The PDK used here is IHP SG13G2 with a modified .lib file: the timing, capacitance and power values were changed, while the .lef, .gds and wire RC files are unchanged. All results below are for the modified .lib, and differ from what the original PDK gives.

### config.mk
export PLATFORM = ihp-sg13g2
export DESIGN_NAME = aoi_sweep_tester
export DESIGN_NICKNAME = d
export VERILOG_FILES = /design/src/rtl/aoi_sweep_tester.sv
export SDC_FILE = /design/constraint.sdc
export NUM_CORES = 1
export LEC_CHECK = 0
export BUFFER_PORTS_ARGS = -buffer_cell sg13g2_buf_1
export CAP_MARGIN = 30
export CORE_UTILIZATION = 45
export CTS_CLUSTER_DIAMETER = 120
export DETAILED_ROUTE_END_ITERATION = 8
export LIB_FILES = /design/modified/sg13g2_stdcell_typ_1p20V_25C.lib
export MAX_ROUTING_LAYER = Metal4
export PLACE_DENSITY_LB_ADDON = 0.05
export REMOVE_ABC_BUFFERS = 1
export SLEW_MARGIN = 30
export SYNTH_ARGS = -nofsm -noshare
export SYNTH_HDL_FRONTEND = slang
export SYNTH_SLANG_ARGS = --single-unit
export TNS_END_PERCENT = 100
### constraint.sdc
create_clock -name clk -period 2.3 [get_ports clk]
set_input_delay 0 -clock clk [delete_from_list [all_inputs] [get_ports clk]]
set_output_delay 0 -clock clk [all_outputs]
set_load 0.005 [all_outputs]
### src/rtl/aoi_sweep_tester.sv
// Stimulus-and-check stage for a 4-input AND-OR-INVERT gate: sweeps all 16
// input vectors, samples the returned h on the last dwell cycle and counts mismatches.
module aoi_sweep_tester #(
    parameter int unsigned DWELL = 4,
    parameter int unsigned CNT_W = 5
) (
    input  logic             clk,
    input  logic             rst_n,
    input  logic             start,
    input  logic             step_mode,
    input  logic             step,
    input  logic             abort,
    input  logic             h_in,
    output logic             a,
    output logic             b,
    output logic             c,
    output logic             d,
    output logic [3:0]       vec_idx,
    output logic             busy,
    output logic             done,
    output logic [CNT_W-1:0] err_cnt,
    output logic             err_flag
);

    localparam logic [1:0] S_IDLE  = 2'd0;
    localparam logic [1:0] S_DRIVE = 2'd1;
    localparam logic [1:0] S_WAIT  = 2'd2;
    localparam logic [1:0] S_DONE  = 2'd3;

    localparam logic [7:0]       DWELL_LAST = 8'(DWELL - 1);
    localparam logic [CNT_W-1:0] ERR_MAX    = '1;

    logic [1:0]       state_q, state_d;
    logic [3:0]       vec_q, vec_d;
    logic [7:0]       dwell_q, dwell_d;
    logic [CNT_W-1:0] err_q, err_d;
    logic             flag_q, flag_d;
    logic             busy_q, done_q;
    logic             exp_h;

    always_comb begin
        state_d = state_q;
        vec_d   = vec_q;
        dwell_d = dwell_q;
        err_d   = err_q;
        flag_d  = flag_q;
        exp_h   = ~((vec_q[3] & vec_q[2]) | (vec_q[1] & vec_q[0]));

        if (abort) begin
            state_d = S_IDLE;
            vec_d   = '0;
            dwell_d = '0;
        end else begin
            case (state_q)
                S_IDLE: begin
                    vec_d   = '0;
                    dwell_d = '0;
                    if (start) begin
                        state_d = S_DRIVE;
                        err_d   = '0;
                        flag_d  = 1'b0;
                    end
                end
                S_DRIVE: begin
                    if (dwell_q == DWELL_LAST) begin
                        if (h_in != exp_h) begin
                            flag_d = 1'b1;
                            if (err_q != ERR_MAX)
                                err_d = err_q + CNT_W'(1);
                        end
                        if (vec_q == 4'hF) begin
                            state_d = S_DONE;
                        end else if (step_mode) begin
                            state_d = S_WAIT;
                        end else begin
                            vec_d   = vec_q + 4'd1;
                            dwell_d = '0;
                        end
                    end else begin
                        dwell_d = dwell_q + 8'd1;
                    end
                end
                S_WAIT: begin
                    // Dropping step_mode while parked acts as an implicit step.
                    if (step || !step_mode) begin
                        state_d = S_DRIVE;
                        vec_d   = vec_q + 4'd1;
                        dwell_d = '0;
                    end
                end
                S_DONE: begin
                    state_d = S_IDLE;
                    vec_d   = '0;
                    dwell_d = '0;
                end
                default: begin
                    state_d = S_IDLE;
                    vec_d   = '0;
                    dwell_d = '0;
                end
            endcase
        end
    end

    always_ff @(posedge clk or negedge rst_n) begin
        if (!rst_n) begin
            state_q <= S_IDLE;
            vec_q   <= '0;
            dwell_q <= '0;
            err_q   <= '0;
            flag_q  <= 1'b0;
            busy_q  <= 1'b0;
            done_q  <= 1'b0;
        end else begin
            state_q <= state_d;
            vec_q   <= vec_d;
            dwell_q <= dwell_d;
            err_q   <= err_d;
            flag_q  <= flag_d;
            busy_q  <= (state_d == S_DRIVE) || (state_d == S_WAIT);
            done_q  <= (state_d == S_DONE);
        end
    end

    assign {a, b, c, d} = vec_q;
    assign vec_idx      = vec_q;
    assign busy         = busy_q;
    assign done         = done_q;
    assign err_cnt      = err_q;
    assign err_flag     = flag_q;

endmodule

### ihp-sg13g2_excerpts/config.mk
# Some lines of ihp-sg13g2/config.mk
# The design's config.mk overrides what is set with ?=.
export DONT_USE_CELLS += \
sg13g2_lgcp_1 \
sg13g2_sighold \
sg13g2_slgcp_1 \
sg13g2_dfrbp_2
export CORE_MARGIN ?= 17.5
export PLACE_DENSITY ?= 0.65
export MIN_ROUTING_LAYER    ?= Metal2
export MAX_ROUTING_LAYER    ?= Metal5
### ihp-sg13g2_excerpts/tech.lef
# Some lines of ihp-sg13g2/lef/sg13g2_tech.lef
LAYER Metal1
  TYPE ROUTING ;
  DIRECTION HORIZONTAL ;
  PITCH 0.42 ;
  WIDTH 0.16 ;
END Metal1
LAYER Metal2
  TYPE ROUTING ;
  DIRECTION VERTICAL ;
  PITCH 0.48 ;
  WIDTH 0.20 ;
END Metal2
LAYER Metal3
  TYPE ROUTING ;
  DIRECTION HORIZONTAL ;
  PITCH 0.42 ;
  WIDTH 0.20 ;
END Metal3
LAYER Metal4
  TYPE ROUTING ;
  DIRECTION VERTICAL ;
  PITCH 0.48 ;
  WIDTH 0.20 ;
END Metal4
LAYER Metal5
  TYPE ROUTING ;
  DIRECTION HORIZONTAL ;
  PITCH 0.42 ;
  WIDTH 0.20 ;
END Metal5
# Some lines of ihp-sg13g2/lef/sg13g2_stdcell.lef
SITE CoreSite
  CLASS CORE ;
  SIZE 0.48 BY 3.78 ;
END CoreSite
### ihp-sg13g2_excerpts/setRC.tcl
# Some lines of ihp-sg13g2/setRC.tcl
# Resistance in kohm and capacitance in pF, per um of wire. Final timing uses extracted values instead.
set_layer_rc -layer Metal2 -resistance 2.53519E-03 -capacitance 1.69121E-04
set_layer_rc -layer Metal3 -resistance 1.54329E-03 -capacitance 1.82832E-04
set_layer_rc -layer Metal4 -resistance 6.31424E-04 -capacitance 1.66454E-04
set_layer_rc -layer Metal5 -resistance 6.84051E-04 -capacitance 8.57431E-05
set_wire_rc -signal -resistance 2.07259E-03 -capacitance 1.73072E-04
set_wire_rc -clock -resistance 2.48603E-03 -capacitance 1.44812E-04
### ihp-sg13g2_excerpts/modified/cells.lib
/* Modified .lib (not the original IHP SG13G2 values) */
/* An excerpt, not the whole library; the values are the modified ones that the flow read. It holds,
   for a selection of cell families, the type with the most instances after synthesis of the first
   run. It also covers part of the worst setup path after layout of the first run. Delay tables are
   given for some arcs of that path, cut to the rows and columns near its slews and loads. Of an
   arc's conditions, only those that set its delay on the path are kept. Further tables are
   examples, with their first few index points only. Everything else is left out. */
/* /design/modified/sg13g2_stdcell_typ_1p20V_25C.lib (modified) */
library (sg13g2_stdcell_typ_1p20V_25C) {
  delay_model : table_lookup;
  capacitive_load_unit (1,pf);
  leakage_power_unit : "1pW";
  time_unit : "1ns";
  voltage_unit : "1V";
  nom_voltage : 1.2;
  power_lut_template (POWER_7x7ds1) {
    variable_1 : input_transition_time;
    variable_2 : total_output_net_capacitance;
  }
  lu_table_template (TIMING_DELAY_7x7ds1) {
    variable_1 : input_net_transition;
    variable_2 : total_output_net_capacitance;
  }
  power_lut_template (passive_POWER_7x1ds1) {
    variable_1 : input_transition_time;
  }
  cell (sg13g2_a21oi_1) {
    area : 9.072;
    cell_leakage_power : 66.3967;
    pin (Y) {
      direction : "output";
      function : "!((A1*A2)+B1)";
      max_capacitance : 0.3;
      timing () {
        related_pin : "A1";
        timing_sense : negative_unate;
        timing_type : combinational;
        cell_rise (TIMING_DELAY_7x7ds1) {
          index_1 ("0.0186, 0.0966");
          index_2 ("0.001, 0.0234");
          values ( \
            "0.0806855, 0.307369", \
            "0.124954, 0.363199" \
          );
        }
      }
      internal_power () {
        related_pin : "B1";
        rise_power (POWER_7x7ds1) {
          index_1 ("0.0186, 0.0966, 0.174");
          index_2 ("0.001, 0.0234, 0.039");
          values ( \
            "0.00207249, 0.002486, 0.00244785", \
            "0.00201756, 0.00225601, 0.0023004", \
            "0.00215988, 0.00218527, 0.00224026" \
          );
        }
      }
    }
    pin (A1) {
      direction : "input";
      capacitance : 0.00337559;
      rise_capacitance : 0.00334423;
      fall_capacitance : 0.00340695;
    }
    pin (A2) {
      direction : "input";
      capacitance : 0.00341543;
      rise_capacitance : 0.00346732;
      fall_capacitance : 0.00336354;
    }
    pin (B1) {
      direction : "input";
      capacitance : 0.00322368;
      rise_capacitance : 0.00330266;
      fall_capacitance : 0.00314472;
    }
  }
  cell (sg13g2_and2_1) {
    area : 9.072;
    cell_leakage_power : 107.336;
    pin (X) {
      direction : "output";
      function : "(A*B)";
      max_capacitance : 0.3;
      timing () {
        related_pin : "A";
        timing_sense : positive_unate;
        timing_type : combinational;
        cell_rise (TIMING_DELAY_7x7ds1) {
          index_1 ("0.0186, 0.0966");
          index_2 ("0.001, 0.0234");
          values ( \
            "0.0762421, 0.155344", \
            "0.11326, 0.193482" \
          );
        }
      }
    }
    pin (A) {
      direction : "input";
      capacitance : 0.00272054;
      rise_capacitance : 0.00272248;
      fall_capacitance : 0.00271859;
    }
    pin (B) {
      direction : "input";
      capacitance : 0.00271365;
      rise_capacitance : 0.00277077;
      fall_capacitance : 0.00265653;
    }
  }
  cell (sg13g2_buf_1) {
    area : 7.2576;
    cell_leakage_power : 90.4599;
    pin (X) {
      direction : "output";
      function : "A";
      max_capacitance : 0.3;
      timing () {
        related_pin : "A";
        timing_sense : positive_unate;
        timing_type : combinational;
        cell_fall (TIMING_DELAY_7x7ds1) {
          index_1 ("0.0966, 0.174, 0.3294");
          index_2 ("0.001, 0.0234, 0.039");
          values ( \
            "0.129932, 0.216047, 0.269169", \
            "0.16024, 0.248465, 0.301753", \
            "0.201742, 0.295775, 0.348919" \
          );
        }
      }
    }
    pin (A) {
      direction : "input";
      capacitance : 0.00251236;
      rise_capacitance : 0.00254493;
      fall_capacitance : 0.0024798;
    }
  }
  cell (sg13g2_dfrbpq_1) {
    area : 48.9888;
    cell_leakage_power : 454.359;
    pin (Q) {
      direction : "output";
      function : "IQ";
      max_capacitance : 0.3;
      timing () {
        related_pin : "CLK";
        timing_sense : non_unate;
        timing_type : rising_edge;
        cell_fall (TIMING_DELAY_7x7ds1) {
          index_1 ("0.0186, 0.0966");
          index_2 ("0.0234, 0.039, 0.0648");
          values ( \
            "0.399415, 0.465526, 0.574641", \
            "0.471489, 0.537862, 0.646919" \
          );
        }
      }
    }
    pin (CLK) {
      direction : "input";
      capacitance : 0.00337901;
      rise_capacitance : 0.00362261;
      fall_capacitance : 0.00309481;
      internal_power () {
        rise_power (passive_POWER_7x1ds1) {
          index_1 ("0.0186, 0.0966");
          values ( \
            "0.0102735, 0.00991427" \
          );
        }
      }
    }
    pin (D) {
      direction : "input";
      capacitance : 0.00173194;
      rise_capacitance : 0.00171963;
      fall_capacitance : 0.00174426;
    }
    pin (RESET_B) {
      direction : "input";
      capacitance : 0.00620573;
      rise_capacitance : 0.00621784;
      fall_capacitance : 0.00619562;
    }
    ff (IQ,IQN) {
      clear : "RESET_B'";
      clocked_on : "CLK";
      next_state : "D";
    }
  }
  cell (sg13g2_inv_1) {
    area : 5.4432;
    cell_leakage_power : 42.2121;
    pin (Y) {
      direction : "output";
      function : "!(A)";
      max_capacitance : 0.3;
      timing () {
        related_pin : "A";
        timing_sense : negative_unate;
        timing_type : combinational;
        cell_rise (TIMING_DELAY_7x7ds1) {
          index_1 ("0.0186, 0.0966");
          index_2 ("0.001, 0.0234, 0.039");
          values ( \
            "0.0296132, 0.122252, 0.184517", \
            "0.0573601, 0.183426, 0.248172" \
          );
        }
      }
    }
    pin (A) {
      direction : "input";
      capacitance : 0.00246601;
      rise_capacitance : 0.00251051;
      fall_capacitance : 0.00242151;
    }
  }
  cell (sg13g2_mux2_1) {
    area : 18.144;
    cell_leakage_power : 142.877;
    pin (X) {
      direction : "output";
      function : "(!S*A0)+(S*A1)";
      max_capacitance : 0.3;
      timing () {
        related_pin : "S";
        timing_sense : negative_unate;
        timing_type : combinational;
        when : "(A0 * !A1)";
        cell_fall (TIMING_DELAY_7x7ds1) {
          index_1 ("0.174, 0.3294");
          index_2 ("0.001, 0.0234");
          values ( \
            "0.243515, 0.326533", \
            "0.281965, 0.365101" \
          );
        }
      }
    }
    pin (A0) {
      direction : "input";
      capacitance : 0.00244688;
      rise_capacitance : 0.00248425;
      fall_capacitance : 0.00240951;
    }
    pin (A1) {
      direction : "input";
      capacitance : 0.00253846;
      rise_capacitance : 0.00257567;
      fall_capacitance : 0.00250124;
    }
    pin (S) {
      direction : "input";
      capacitance : 0.00444427;
      rise_capacitance : 0.004485;
      fall_capacitance : 0.00440355;
    }
  }
  cell (sg13g2_nand2_1) {
    area : 7.2576;
    cell_leakage_power : 84.4954;
    pin (Y) {
      direction : "output";
      function : "!(A*B)";
      max_capacitance : 0.3;
    }
    pin (A) {
      direction : "input";
      capacitance : 0.00251076;
      rise_capacitance : 0.00254705;
      fall_capacitance : 0.00247447;
    }
    pin (B) {
      direction : "input";
      capacitance : 0.00259096;
      rise_capacitance : 0.00269355;
      fall_capacitance : 0.00248837;
    }
  }
  cell (sg13g2_nand3_1) {
    area : 9.072;
    pin (Y) {
      direction : "output";
      function : "!(A*B*C)";
      max_capacitance : 0.3;
      timing () {
        related_pin : "A";
        timing_sense : negative_unate;
        timing_type : combinational;
        cell_fall (TIMING_DELAY_7x7ds1) {
          index_1 ("0.174, 0.3294");
          index_2 ("0.001, 0.0234, 0.039");
          values ( \
            "0.0916275, 0.269992, 0.372118", \
            "0.115716, 0.332991, 0.445253" \
          );
        }
      }
    }
    pin (A) {
      direction : "input";
      capacitance : 0.0025054;
      rise_capacitance : 0.00253669;
      fall_capacitance : 0.00247411;
    }
    pin (B) {
      direction : "input";
      capacitance : 0.00261826;
      rise_capacitance : 0.00270997;
      fall_capacitance : 0.00252654;
    }
    pin (C) {
      direction : "input";
      capacitance : 0.00259188;
      rise_capacitance : 0.00269722;
      fall_capacitance : 0.00248654;
    }
  }
  cell (sg13g2_nor2_1) {
    area : 7.2576;
    cell_leakage_power : 48.0956;
    pin (Y) {
      direction : "output";
      function : "!(A+B)";
      max_capacitance : 0.3;
    }
    pin (A) {
      direction : "input";
      capacitance : 0.00276702;
      rise_capacitance : 0.00274108;
      fall_capacitance : 0.00279295;
    }
    pin (B) {
      direction : "input";
      capacitance : 0.00265634;
      rise_capacitance : 0.00272342;
      fall_capacitance : 0.00258926;
    }
  }
  cell (sg13g2_nor2b_1) {
    area : 9.072;
    pin (Y) {
      direction : "output";
      function : "!(A+!B_N)";
      max_capacitance : 0.3;
      timing () {
        related_pin : "B_N";
        timing_sense : positive_unate;
        timing_type : combinational;
        cell_fall (TIMING_DELAY_7x7ds1) {
          index_1 ("0.0186, 0.0966, 0.174");
          index_2 ("0.001, 0.0234");
          values ( \
            "0.0618751, 0.118565", \
            "0.09694, 0.15487", \
            "0.118707, 0.177666" \
          );
        }
      }
    }
    pin (A) {
      direction : "input";
      capacitance : 0.00266037;
      rise_capacitance : 0.00272762;
      fall_capacitance : 0.00259312;
    }
    pin (B_N) {
      direction : "input";
      capacitance : 0.002062;
      rise_capacitance : 0.00208948;
      fall_capacitance : 0.00203452;
    }
  }
  cell (sg13g2_o21ai_1) {
    area : 9.072;
    cell_leakage_power : 121.574;
    pin (Y) {
      direction : "output";
      function : "!((A1+A2)*B1)";
      max_capacitance : 0.3;
      timing () {
        related_pin : "A1";
        timing_sense : negative_unate;
        timing_type : combinational;
        cell_rise (TIMING_DELAY_7x7ds1) {
          index_1 ("0.0186, 0.0966, 0.174");
          index_2 ("0.001, 0.0234");
          values ( \
            "0.0935781, 0.313078", \
            "0.133488, 0.358445", \
            "0.159438, 0.397271" \
          );
        }
      }
      internal_power () {
        related_pin : "B1";
        rise_power (POWER_7x7ds1) {
          index_1 ("0.0186, 0.0966");
          index_2 ("0.001, 0.0234, 0.039");
          values ( \
            "0.00257195, 0.00335189, 0.00334031", \
            "0.00233903, 0.00299344, 0.00305262" \
          );
        }
      }
    }
    pin (A1) {
      direction : "input";
      capacitance : 0.00370871;
      rise_capacitance : 0.0038106;
      fall_capacitance : 0.00360681;
    }
    pin (A2) {
      direction : "input";
      capacitance : 0.00367466;
      rise_capacitance : 0.00388029;
      fall_capacitance : 0.00346903;
    }
    pin (B1) {
      direction : "input";
      capacitance : 0.00353059;
      rise_capacitance : 0.00362958;
      fall_capacitance : 0.0034316;
    }
  }
  cell (sg13g2_or3_1) {
    area : 12.7008;
    cell_leakage_power : 71.9346;
    pin (X) {
      direction : "output";
      function : "(A+B+C)";
      max_capacitance : 0.3;
      timing () {
        related_pin : "A";
        timing_sense : positive_unate;
        timing_type : combinational;
        cell_rise (TIMING_DELAY_7x7ds1) {
          index_1 ("0.0186, 0.0966, 0.174");
          index_2 ("0.001, 0.0234");
          values ( \
            "0.0658475, 0.134841", \
            "0.107551, 0.176947", \
            "0.135904, 0.206413" \
          );
        }
      }
    }
    pin (A) {
      direction : "input";
      capacitance : 0.00233481;
      rise_capacitance : 0.00234433;
      fall_capacitance : 0.00232529;
    }
    pin (B) {
      direction : "input";
      capacitance : 0.00227487;
      rise_capacitance : 0.00230794;
      fall_capacitance : 0.00224179;
    }
    pin (C) {
      direction : "input";
      capacitance : 0.00216277;
      rise_capacitance : 0.00224945;
      fall_capacitance : 0.0020761;
    }
  }
  cell (sg13g2_xnor2_1) {
    area : 14.5152;
    cell_leakage_power : 122.703;
    pin (Y) {
      direction : "output";
      function : "!(A^B)";
      max_capacitance : 0.3;
      timing () {
        related_pin : "A";
        timing_sense : non_unate;
        timing_type : combinational;
        cell_rise (TIMING_DELAY_7x7ds1) {
          index_1 ("0.0186, 0.0966");
          index_2 ("0.001, 0.0234");
          values ( \
            "0.102809, 0.352324", \
            "0.154862, 0.413122" \
          );
        }
      }
    }
    pin (A) {
      direction : "input";
      capacitance : 0.00550935;
      rise_capacitance : 0.00554188;
      fall_capacitance : 0.00547683;
    }
    pin (B) {
      direction : "input";
      capacitance : 0.00498654;
      rise_capacitance : 0.00500742;
      fall_capacitance : 0.00496567;
    }
  }
}
(results with the modified .lib)
# The excerpt's cells in the synthesized netlist of the first run
synth_cells_by_type:
  columns: ["lib_cell", "n", "total_area_um2"]
  rows:
  - ["dfrbpq_1", 22, 1077.8]
  - ["o21ai_1", 21, 190.5]
  - ["nor2_1", 16, 116.1]
  - ["a21oi_1", 14, 127.0]
  - ["nand2_1", 12, 87.1]
  - ["nand3_1", 11, 99.8]
  - ["buf_1", 7, 50.8]
  - ["and2_1", 6, 54.4]
  - ["inv_1", 5, 27.2]
  - ["nor2b_1", 4, 36.3]
  - ["mux2_1", 2, 36.3]
  - ["or3_1", 2, 25.4]
  - ["xnor2_1", 1, 14.5]
  - ["types not in the excerpt (18)", 36, 446.2]
  - ["all cells", 159, 2389.4]

# Cell delays on the worst setup path of the routed design of the first run
# With extracted wires. A load is pins plus wire; the timer also models wire resistance, so a delay can differ from the table's value at that load.
layout_launch:
  path_type: "flip-flop to flip-flop"
  launch_clock_arrival_ns: 0.3138
layout_path_arcs:
  columns: ["lib_cell", "pins", "edges", "input_wire_delay_ns", "input_slew_ns", "output_load_pF", "cell_delay_ns", "t_out_ns"]
  rows:
  - ["dfrbpq_1", "CLK->Q", "rise->fall", 0.0000, 0.0742, 0.0267, 0.4646, 0.7783]
  - ["nor4_2", "A->Y", "fall->rise", 0.0005, 0.1672, 0.0130, 0.2357, 1.0145]
  - ["nand3_1", "A->Y", "rise->fall", 0.0002, 0.1805, 0.0247, 0.2807, 1.2954]
  - ["buf_1", "A->X", "fall->fall", 0.0004, 0.2482, 0.0130, 0.2285, 1.5243]
  - ["nor4_1", "A->Y", "fall->rise", 0.0002, 0.0820, 0.0130, 0.2936, 1.8180]
  - ["mux2_1", "S->X", "rise->fall", 0.0002, 0.2925, 0.0033, 0.2814, 2.0997]
  - ["nor2b_1", "B_N->Y", "fall->fall", 0.0000, 0.0477, 0.0031, 0.0803, 2.1800]
layout_path_end:
  arrival_time_ns: 2.1800
  required_ns: 2.4017
  path_slack_ns: 0.2217

(results with the modified .lib)
==> out/qor.csv, run 1 <==
metric,value,unit
routabilityCongestion,0.559,
crit_type,reg -> reg,
drc,0,
ant_nets,0,
slew_headroom,83.4,%
ios,23,
clkSinkCount,22,
setup_ws,0.222,ns
die_x,108,um
nets,201,
gr-total-overflow,0,
ys_top_cells_by_count,"dfrbpq_1 (22), o21ai_1 (21), nor2_1 (16), a21oi_1 (14), nand2_1 (12)",
routed_via_density,6.53,
cts_inserted_buffers,5,
die_h,108,um
synth_seq_cells,22,
htree_levels,2,
cts_tree,built,
ys.flop_type,dfrbpq_1,
grt_pass1_wl,7.26,mm
sw_frac_of_total,17.8,%
fin_util,54.3,%
synth_cell_types,31,
nWellTaps,0,
powerDensity,315,mW/mm^2
synth_comb_area_leader,simple AND/OR/NAND/NOR gates,
maxCapViolations,0,
tightest_slew,0.415,ns
use_metal4,0,%
grt_max_degree,9,
first_global_vias,1255,
outcome,"complete, no violations",
pwr-share-seq,60.2,%
dpl.hpwl,3.48,mm
synth_xor_area_share,1.21,%
port_buffers,22,
drv_fanout,0,
initial_utilization,48.5,%
clk_pin_slew_worst_paths,0.07,ns
top_usage_layer,Metal2,
clkPwrFrac,30.1,%
synth_mux_area_share,1.52,%
cts-root-buf,buf_4,
detail_route.iter0.violations,88,
start_kind,flop,
synth.top_cell.area_share,45.1,%
min_period_over_period,90.4,%
metal3_usage,8.56,%
max_freq,0.481,GHz
cp_data_arrival_time,2.18,ns
synthToLayoutAreaGrowth,12.1,%
switchingPower,150,uW
power_frac_comb,9.7,%
fin_skew,0.00666,ns
antenna_found_initial,0,
p_int,693,uW
dpl_cell_area,0.00253,mm^2
holdWs,0.183,ns
dp_slack,0.217,ns
antenna_cells,0,
route.final.wire_length,4.42,mm
wl_per_cell,22.8,um
metal2_usage,15.2,%
synth_area_per_cell,15.0,um^2
finalCriticalPeriod,2.08,ns
netlist_area,0.00239,mm^2
syn_inst,159,
insertion_delay,0.31,ns
final_area,0.00268,mm^2
cp_max_fo,6,
min_path_type,in -> reg,
drive_gt1_share,5.67,%
synthTopCellsByArea,"dfrbpq_1 (45%), o21ai_1 (8.0%), a21oi_1 (5.3%), nor2_1 (4.9%), nand3_1 (4.2%)",
endpoint_kind,flop,
firstDrtPassIters,4,
critPathRequiredTime,2.40,ns
synth.most_common_cell,dfrbpq_1,
final-max-slew-violation-count,0,
synth-compound-area-share,17.9,%
finalHoldViolCount,0,
setup_tns,0,ns
setup_violations,0,
die_area,0.0116,mm^2
core,0.00493,mm^2
row_count,18,
grt_use_total,7.97,%
vias,1267,
rsz0062_at_grt,false,
leakagePower,93.7,nW
ctsLongestPathBuffers,2,
ys_seq_area_share,45.1,%
vdd_drop_max,0.00238,V
yosys.area.top_type,dfrbpq_1,
synth_simple_gate_area_share,29.4,%
yosys_warnings,1,
## cells in the final DEF (no fill, tap or decap), types with 4 or more instances in the layout
cell type and count:
buf_1 36, dfrbpq_1 22, o21ai_1 21, nor2_1 16, a21oi_1 14, nand2_1 12, nand3_1 11, buf_4 7
and2_1 6, nand4_1 5, inv_1 5, nor2b_1 4, a22oi_1 4
## worst max-delay path, stage by stage, from the launching register on
cell	delay, ns
dfrbpq_1	0.46
nor4_2	0.24
nand3_1	0.28
buf_1	0.23
nor4_1	0.29
mux2_1	0.28
nor2b_1	0.08
## worst paths after layout
check,start,to,slack [ns],cells after the start
worst min-delay path,start,err_cnt[3],0.18,3
worst max register to register,dwell_q[4],err_cnt[3],0.22,6
worst max-delay path,dwell_q[4],err_cnt[3],0.22,6
worst min register to register,err_flag,err_flag,0.59,2
min in group asynchronous,rst_n,dwell_q[0],0.31,1
max in group asynchronous,rst_n,done,1.40,2
## registers in the layout (all words and copies together) (netlist names)
| name | count |
|---|---|
| busy | 1 |
| done | 1 |
| dwell_q | 8 |
| err_cnt | 5 |
| err_flag | 1 |
| state_q | 2 |
| vec_idx | 4 |
## per-layer routing
layer   wire length [um]  vias to the layer above
Metal2              2220                      578
Metal5                 0                        -
Metal1                 -                      661
Metal3              2100                       28
Metal4               109                        0
## stage by stage
stage / cells / power (mW)
CTS: 190 / 0.848
floorplan: 150 / 0.563
global placement: 182 / 0.596
detailed placement: 182 / 0.596
finish: 194 / 0.843
global route: 194 / 0.878
## layout make-up
cell class / count / area [um^2]
Fill cell: 316 / 2250
Multi-Input combinational cell: 123 / 1200
Sequential cell: 22 / 1080
Timing Repair Buffer: 37 / 278
Clock buffer: 7 / 102
Inverter: 5 / 27.2
## kinds of logic after synthesis
logic type,count (synthesis)
AND/OR/NAND/NOR,75
XOR/XNOR,2
flip-flops,22
buffers and inverters,14
multiplexers,2
AO/OA/AOI/OAI,44
## power groups by stage
stage	registers, mW	logic (mW)	clock network (mW)
global route	0.508	0.0925	0.277
floorplan	0.518	0.0441	0
global placement	0.518	0.0780	0
finish	0.508	0.0817	0.254
CTS	0.507	0.0804	0.260
detailed placement	0.518	0.0785	0
## timing repair
action | CTS | global route
setup endpoints to repair | 0 | 2
hold endpoints to repair | 1 | 0
setup buffers | 0 | 4
gates resized for setup | 0 | 0
hold buffers | 1 | 0
Power figures use the tool's default switching activity.
==> run 2, diff against run 1 <==
Settings changed: CORE_MARGIN from default to 20.
(results with the modified .lib)
==> run 2 against run 1 <==
Against the previous run:
- die area up 9.5%
- via count down 2.4%
- clock-buffer cell count unchanged
- sequential power about the same
- worst hold slack worse by 0.0096 ns
- power up 0.15%
- routed wire length down 1.1%
- clock skew about the same
- clock power about the same
- setup slack worse by 0.012 ns
- core utilization down 0.59 points
==> out/qor.csv, run 2 (same netlist as run 1, synthesis figures left out) <==
metric,value,unit,change
outcome,"complete, no violations",,
regMostFlops,dwell_q,,
reg2reg_depth,6,,unchanged
dp_cells,182,,unchanged
postCtsSetupBuffers,0,,unchanged
endpoint_kind,flop,,
vias,1237,,-2.4%
maxCapViolations,0,,unchanged
initial_utilization,48.5,%,unchanged
max_freq,0.479,GHz,-0.55%
grt_use_total,7.16,%,-0.81 points
dpl.hpwl,3.48,mm,+0.15%
die_h,113,um,+4.6%
clk_pin_slew_worst_paths,0.08,ns,about the same
vdd_drop_max,0.00158,V,-34%
antenna_cells,0,,unchanged
start_kind,flop,,
p_int,692,uW,-0.17%
cts-resized-gates,0,,unchanged
cts_inserted_buffers,5,,unchanged
antenna_found_initial,0,,unchanged
ctsLongestPathBuffers,2,,unchanged
routabilityCongestion,0.577,,+3.3%
ant_nets,0,,unchanged
rsz0062_at_grt,false,,
routed_via_density,6.51,,-0.31%
finalCriticalPeriod,2.09,ns,+0.0115 ns
final_cells,190,,-2.1%
drive_gt1_share,5.79,%,+0.12 points
p_total,844,uW,+0.15%
pwr-share-seq,60.3,%,about the same
nWellTaps,0,,unchanged
cts_tree,built,,
cts_hold_buf,1,,unchanged
critPathRequiredTime,2.31,ns,-0.09 ns
ios,23,,unchanged
largest_reg_flops,8,,unchanged
drc,0,,unchanged
power_frac_comb,9.5,%,-0.2 points
crit_slowest_cell,dfrbpq_1,,
crit_type,reg -> reg,,
insertion_delay,0.32,ns,about the same
finalHoldViolCount,0,,unchanged
wl_per_cell,23.0,um,+1.0%
cp_max_fo,8,,+2
whs_path_depth,3,,unchanged
drv_fanout,0,,unchanged
setup_violations,0,,unchanged
firstDrtPassIters,4,,unchanged
tightest_slew,0.438,ns,+0.0231 ns
clkSinkCount,22,,unchanged
min_period_over_period,90.9,%,+0.50 points
setup_tns,0,ns,unchanged
row_count,18,,unchanged
route.final.wire_length,4.38,mm,-1.1%
gr-total-overflow,0,,unchanged
grt_pass1_wl,7.24,mm,-0.19%
cts-root-buf,buf_4,,
switchingPower,153,uW,+1.6%
port_buffers,22,,unchanged
cp_data_arrival_time,2.10,ns,-0.08 ns
crit_path_max_incr_delay,0.51,ns,+0.05 ns
final-max-slew-violation-count,0,,unchanged
min_path_type,in -> reg,,
fin_skew,0.00682,ns,+0.000156 ns
die_x,113,um,+4.6%
dp_slack,0.283,ns,+0.0660 ns
grt_max_degree,9,,unchanged
setup_ws,0.210,ns,-0.0115 ns
final_common_cell,buf_1,,
leakagePower,95.8,nW,+2.2%
htree_levels,2,,unchanged
core,0.00493,mm^2,unchanged
cp_cell_sequence,nand2b_2 -> buf_1 -> and2_1 -> a22oi_1 -> a21o_1 -> a221oi_1,,
first_global_vias,1254,,-0.080%
final_cell_mix,"buf_1 (32), dfrbpq_1 (22), o21ai_1 (21)",,
nets,197,,-2.0%
slew_headroom,82.5,%,-0.92 points
clkPwrFrac,30.2,%,about the same
detail_route.iter0.violations,99,,+13%
sw_frac_of_total,18.1,%,+0.26 points
powerDensity,319,mW/mm^2,+1.2%
synthToLayoutAreaGrowth,10.9,%,
die_area,0.0127,mm^2,+9.5%
==> run 2: final timing paths <==
check | from | end | slack [ns]
min | step_mode | state_q[0] | 0.17
max | state_q[1] | vec_idx[1] | 0.21
max in group asynchronous | rst_n | done | 1.41
min reg2reg | err_flag | err_flag | 0.60
max reg2reg | state_q[1] | vec_idx[1] | 0.21
min in group asynchronous | rst_n | err_cnt[4] | 0.32
==> run 2: layout make-up <==
cell class	instances	area, um^2
clock buffer	7	102
sequential	22	1080
inverter	5	27.2
multi-input combinational	123	1200
fill	301	2280
timing repair buffer	33	249
==> run 2: critical path: cells and delay by family (launching register included) <==
| kind | cells | cell delay (ns) |
|---|---|---|
| and+or+nand+nor | 2 | 0.34 |
| buffers and inverters | 1 | 0.27 |
| DFF | 1 | 0.51 |
| AOI/OAI and AO/OA | 3 | 0.67 |
==> run 2: routing by layer <==
metal   up-vias  track usage (%)  wire length, um  share of wire, %
Metal5        -                -                0                 0
Metal3       24             8.36             2050                47
Metal1      646                -                -                 -
Metal2      567             12.7             2210                50
Metal4        0                0              115               2.6
==> run 2: per-stage QoR <==
stage	instance area, um^2	hold slack (ns)	util [%]
after detailed placement	2530	0.316	51.4
final	2650	0.173	53.8
after global routing	2650	0.198	53.8
after global placement	2530	0.309	51.4
after CTS	2650	0.171	53.8
after floorplan	2300	0.0913	-
==> run 2: power groups by stage <==
stage / Clock, mW / Sequential (mW) / Combinational [mW]
5_1_grt: 0.274 / 0.510 / 0.0904
4_1_cts: 0.260 / 0.509 / 0.0801
2_1_floorplan: 0 / 0.518 / 0.0441
6_report: 0.255 / 0.509 / 0.0799
3_3_place_gp: 0 / 0.518 / 0.0783
3_5_place_dp: 0 / 0.520 / 0.0783
